--- config.mk ---
export PLATFORM = ihp-sg13g2
export DESIGN_NAME = uart_tx_sched
export DESIGN_NICKNAME = d
export VERILOG_FILES = /design/src/rtl/uart_pkg.sv /design/src/rtl/rr_arb2.sv /design/src/rtl/uart_tx_sched.sv
export SDC_FILE = /design/constraint.sdc
export NUM_CORES = 1
export LEC_CHECK = 0
export BUFFER_PORTS_ARGS = -buffer_cell sg13g2_buf_4
export CORE_MARGIN = 24
export CORE_UTILIZATION = 35
export CTS_BUF_LIST = sg13g2_buf_8
export DETAILED_ROUTE_END_ITERATION = 8
export PLACE_DENSITY = 0.55
export SYNTH_ARGS = -nofsm -noshare
export SYNTH_HDL_FRONTEND = slang
export SYNTH_SLANG_ARGS = --single-unit
--- constraint.sdc ---
create_clock -name clock -period 1.4 [get_ports clock]
set_clock_uncertainty 0.2 [all_clocks]
set_input_delay 0.28 -clock clock [delete_from_list [all_inputs] [get_ports clock]]
set_output_delay 0.28 -clock clock [all_outputs]
set_load 0.1 [all_outputs]
--- src/rtl/uart_pkg.sv ---
// Shared UART definitions: scheduler FSM state type and default frame timing constants.
package uart_pkg;

    typedef enum logic [1:0] {
        StIdle  = 2'd0,
        StLoad  = 2'd1,
        StStart = 2'd2,
        StWait  = 2'd3
    } tx_state_e;

    localparam int unsigned UART_CLKS_PER_BIT = 16;
    localparam int unsigned UART_FRAME_BITS   = 10;

endpackage

--- src/rtl/rr_arb2.sv ---
// Two-way round-robin arbiter; the last-served register flips priority on each advance.
module rr_arb2 (
    input  logic       clock,
    input  logic       reset,
    input  logic [1:0] req,
    input  logic       advance,
    output logic [1:0] gnt
);

    logic last_b;  // requester 1 was served most recently

    always_comb begin
        gnt = req;
        if (req == 2'b11) begin
            gnt = last_b ? 2'b01 : 2'b10;
        end
    end

    always_ff @(posedge clock or negedge reset) begin
        if (!reset) begin
            last_b <= 1'b1;
        end else if (advance) begin
            last_b <= gnt[1];
        end
    end

endmodule

--- src/rtl/uart_tx_sched.sv ---
// Shares one UART transmitter between two byte requesters, one frame at a time.
// Optional UART_TX_SCHED_STATS_EN adds per-port 16-bit accept counters.
module uart_tx_sched
    import uart_pkg::*;
#(
    parameter int unsigned CLKS_PER_BIT = UART_CLKS_PER_BIT,
    parameter int unsigned FRAME_BITS   = UART_FRAME_BITS,
    parameter int unsigned DATA_W       = 8
) (
    input  logic              clock,
    input  logic              reset,
    input  logic              a_valid,
    input  logic [DATA_W-1:0] a_data,
    output logic              a_ready,
    input  logic              b_valid,
    input  logic [DATA_W-1:0] b_data,
    output logic              b_ready,
    output logic [DATA_W-1:0] Data_Bus,
    output logic              Load_XMT_datareg,
    output logic              Byte_ready,
    output logic              T_byte,
    output logic              busy
`ifdef UART_TX_SCHED_STATS_EN
   ,output logic [15:0]       a_count,
    output logic [15:0]       b_count
`endif
);

    localparam int unsigned FrameClks = FRAME_BITS * CLKS_PER_BIT;
    localparam int unsigned CntW      = (FrameClks > 1) ? $clog2(FrameClks) : 1;

    tx_state_e       state;
    logic [CntW-1:0] cnt;
    logic [1:0]      gnt;
    logic            accept;

    rr_arb2 u_arb (
        .clock   (clock),
        .reset   (reset),
        .req     ({b_valid, a_valid}),
        .advance (accept),
        .gnt     (gnt)
    );

    // Gated by reset so neither ready can rise while the block is held in reset.
    always_comb begin
        a_ready = reset & (state == StIdle) & gnt[0];
        b_ready = reset & (state == StIdle) & gnt[1];
        accept  = a_ready | b_ready;
    end

    always_ff @(posedge clock or negedge reset) begin
        if (!reset) begin
            state            <= StIdle;
            cnt              <= '0;
            Data_Bus         <= '0;
            Load_XMT_datareg <= 1'b0;
            Byte_ready       <= 1'b0;
            T_byte           <= 1'b0;
            busy             <= 1'b0;
        end else begin
            unique case (state)
                StIdle: begin
                    if (accept) begin
                        Data_Bus         <= gnt[0] ? a_data : b_data;
                        Load_XMT_datareg <= 1'b1;
                        Byte_ready       <= 1'b1;
                        busy             <= 1'b1;
                        state            <= StLoad;
                    end
                end
                StLoad: begin
                    Load_XMT_datareg <= 1'b0;
                    T_byte           <= 1'b1;
                    state            <= StStart;
                end
                StStart: begin
                    Byte_ready <= 1'b0;
                    T_byte     <= 1'b0;
                    cnt        <= CntW'(FrameClks - 1);
                    state      <= StWait;
                end
                StWait: begin
                    if (cnt == '0) begin
                        busy  <= 1'b0;
                        state <= StIdle;
                    end else begin
                        cnt <= cnt - 1'b1;
                    end
                end
            endcase
        end
    end

`ifdef UART_TX_SCHED_STATS_EN
    always_ff @(posedge clock or negedge reset) begin
        if (!reset) begin
            a_count <= '0;
            b_count <= '0;
        end else begin
            if (a_ready) a_count <= a_count + 16'd1;
            if (b_ready) b_count <= b_count + 16'd1;
        end
    end
`endif

endmodule

; Yosys cells after proc, flatten, opt, wreduce, memory -nomap -nowiden
; Cells that the tools add are included.
[word_totals]
in_bits = 20
wordCells = 47
output_inout_bits = 14
register_bits = 23
[op_classes]
n_bitwise = 4
n_addsub = 1
mux = 14
n_reduce_logical = 13
n_eq_ne = 7
[op_table]
columns = op, count
row1 = $mux W8, 2
row2 = $pmux W8 S2, 1
row3 = $reduce_and A2 Y1, 5
row4 = $reduce_bool A2 Y1, 5
row5 = $logic_not A8 Y1, 1
row6 = $mux W2, 4
row7 = $pmux W1 S2, 4
row8 = $pmux W2 S4, 1
row9 = $sub A8 B1 Y8 const B, 1
row10 = $eq A2 B2 Y1 const B, 3
row11 = $ne A2 B2 Y1 const B, 3
row12 = $and A1 B1 Y1, 3
row13 = $reduce_and A3 Y1, 1
row14 = $eq A2 B1 Y1 const B, 1
row15 = $logic_not A2 Y1, 1
row16 = $mux W1, 2
row17 = $or A1 B1 Y1, 1

; Depth between registers and ports, before layout
[depth]
ltp_word = 6
depth_mapped = 6
mapped_depth_nobuf = 4

; Cells and area by module
; A second synthesis with hierarchy kept.
[unflattened]
cells_unflattened = 112
area_unflattened_um2 = 2084.7
[modules_own_cells]
columns = mod, seq_area_each_um2, area_per_inst_um2, instances, cells_per_inst
row1 = uart_tx_sched, 1077.8, 1977.6, 1, 104
row2 = rr_arb2, 49.0, 107.0, 1, 8

; Worst setup path before layout
; OpenSTA, ideal clock, no wires.
[synth_timing]
path_type = register to output
start = reg state[1]
end = out b_ready
slack_ns = -0.136
t_arrival_ns = 1.056
n_path_buf = 1
t_required_ns = 0.920
stages_incl_launch_ff = 5
cell_sequence = dfrbpq_1 buf_8 nor2_2 nand3_1 a21oi_1
[synth_between]
elab_chain_cells = 3
[synth_lines]
columns = item, line_no
row1 = start: declaration, uart_tx_sched.sv:32  ; tx_state_e state;
row2 = start signal: assignment, uart_tx_sched.sv:54  ; state <= StIdle;
row3 = start signal: assignment, uart_tx_sched.sv:69  ; state <= StLoad;
row4 = start signal: assignment, uart_tx_sched.sv:75  ; state <= StStart;
row5 = $logic_not A2 Y1, uart_tx_sched.sv:48  ; b_ready = reset & (state == StIdle) & gnt[1];
row6 = $and A1 B1 Y1 (2 in series), uart_tx_sched.sv:48
row7 = end: declaration, uart_tx_sched.sv:17  ; output logic b_ready,
; Every way passes these cells.

; Worst setup path after layout
[layout_timing]
start = reg state[0]
end = out b_ready
; The elaborated chain is that of the path after synthesis.

==> impl_results.md <==
* Min Tclk post-route at ~1.3 ns
* Num CTS Buffers at 5
* Synth area leader: dfrbpq_1
* Most common cell after layout, fill and taps aside: buf_4
* Critical path endpoint category: primary output
* Initial antenna violation count at 0
* DRT Pass-1 Iters at 4
* WP data required at 0.92 ns
* Wire per inst at 25.1 µm
* Top achievable clock speed at 758 MHz
* Final Hold Fails at 0
* Leak Pwr at approximately 200 nW
* Yosys warnings at 1
* CTS tree: done
* Rows at 19
* Routed length on Metal3 at 1920 µm
* Top-area cell type share of the netlist area at 0.562
* DRT Wirelength at around 3800 µm
* # placed instances at 146
* #FFs+latches synth at 23
* Netlist cell types at 21
* Slew HR at 0.901
* Critical Path Max Stage Delay at 0.21 ns
* GRT Util Overall at 0.0362
* Area delta synth->final at 31.8%
* Setup-failing EPs final at 0
* DRT antenna net count at 0
* Layout cell share with drive strength beyond 1 at 0.289
* Post-CTS Repair Setup Buffers at 0
* Final setup TNS at 0 ns
* Outcome: finished clean
* Tap Count at 0
* Worst min path class: flip-flop to flip-flop
* Most frequent cells in the layout: buf_4 (33), dfrbpq_1 (23), mux2_1 (16), inv_1 (10), nand2_1 (10)
* First-pass GRT wire length at 5940 µm
* Hold-fix buffers, CTS at 0
* DP HPWL at 3070 µm
* Post-synthesis area per instance at 18.9 µm²
* VDD IR max at 2.24 mV
* Clk pin slew, worst setup/hold paths at 0.03 ns
* Die area at 15300 µm²
* Initial core utilization at 0.371
* Cells after synthesis at about 110
* Pins over their fanout limit at 0
* Non-Filler Instances at 152
* Final Total Pwr at 1.36 mW
* Largest net degree at the start of global routing at 9
* Worst-Skew Late Latency at 0.14 ns
* Slew @ Worst Pin at 0.247 ns
* Max Cap Violations at 0
* DR iter-0 viols at 26
* Wire length on Metal2 at about 1900 µm
* Post-Syn Nets at 126
* Diodes inserted at 0
* Die X at 124 µm
* Clock sink count at 23
* # fillers at 294
* DR vias at ~850
* Final period util at 0.942
* Total gr overflow at 0
* CTS resizes at 0
* Nets@finish at 173
* RePlAce Congestion at 0.539
* Port Buffers at 33
* Pwr dens at 513 nW/µm²
* Kind of critical path: flip-flop to primary output
* Routed wl Metal4 at 38 µm
* RSZ-0062 raised after global routing: false
* Post-synthesis sequential area ratio at 0.562
* Synthesized cell area at 2010 µm²
* Clock Tree Buf Depth at 2
* Worst Path Max Fanout at 5
* Worst Path Arrival at 0.84 ns
* Vias in the first global route at 936
* Worst-path cell chain: nor2_2 -> nand3_1 -> a21oi_2 -> buf_4
* Final number of max-transition violations at 0
* Core area at 5410 µm²
* Dominant cells by area after synthesis: dfrbpq_1 (56%), mux2_1 (14%), a21oi_1 (4.5%)
* Crit start category: flip-flop
* Crit-path slowest cell: dfrbpq_1
* Clock root cell: buf_8
* Remaining DRCs at 0
* Die height at between 100 and 150 µm
* # IOs at 34
* Via density per instance at between 5 and 6
* Htree depth at 2
==> final timing paths <==
check	startpoint	to	slack, ns	cells after the start
min in group asynchronous	reset	Data_Bus[0]	0.13	1
worst max-delay path	state[0]	b_ready	0.08	4
max in group asynchronous	reset	cnt[1]	0.38	3
worst max register to register	cnt[3]	busy	0.26	4
worst min register to register	Byte_ready	Byte_ready	0.1	2
worst min-delay path	Byte_ready	Byte_ready	0.1	2
==> critical path: cells and delay by family, from the launching register on <==
| kind | cells | cell delay [ns] |
|---|---|---|
| AOI/OAI and AO/OA | 1 | 0.09 |
| DFF | 1 | 0.21 |
| buffers and inverters | 1 | 0.18 |
| and+or+nand+nor | 2 | 0.22 |
==> where the power goes <==
group	internal, mW	total, mW	switching [mW]
clock network	0.265	0.431	0.166
registers	0.868	0.868	0
logic	0.0380	0.0577	0.0197
==> metrics by stage <==
step | area (µm²) | hold WS, ns | util | setup slack [ns]
finish | 2650 | 0.0958 | 0.489 | 0.0810
CTS | 2650 | 0.105 | 0.489 | 0.0591
global placement | 2520 | 0.0893 | 0.466 | 0.181
global route | 2650 | 0.112 | 0.489 | 0.00288
floorplan | 2010 | 0.0646 | - | 0.0390
detailed placement | 2520 | 0.0913 | 0.466 | 0.157
==> per-layer routing <==
layer | part of all wire | track usage
Metal5 | 0 | 0
Metal2 | 0.49 | 0.0799
Metal3 | 0.50 | 0.0661
Metal4 | 0.0099 | 0
==> area by class of cell <==
cell class                      count  area, µm²  share of cell area
Inverter                            9       49.0              0.0185
Multi-Input combinational cell     72        798               0.302
Timing Repair Buffer               42        548               0.207
Sequential cell                    23       1130               0.426
Clock buffer                        5        118              0.0446
Clock inverter                      1       5.44             0.00206
==> cells in the mapped netlist (all sizes together) <==
master,n
dfrbpq,23
buf,2
nand2b,2
and2,4
nand4,3
a22oi,3
nand3b,1
or2,1
o21ai,7
nand2,10
nor2b,1
nor3,1
inv,9
nand3,5
nor2,7
mux2,16
a21oi,11
==> sequential cells by signal, summed over array words and instances (netlist names) <==
register,cells
Data_Bus,8
cnt,8
state,2
Byte_ready,1
Load_XMT_datareg,1
T_byte,1
busy,1
u_arb.last_b,1
==> kinds of logic after synthesis <==
family	share of synthesized area
buf+inv	0.0434
flops	0.562
simple gates	0.150
mux	0.145
compound gates	0.100
No activity file was read; power rests on OpenSTA's default activity.
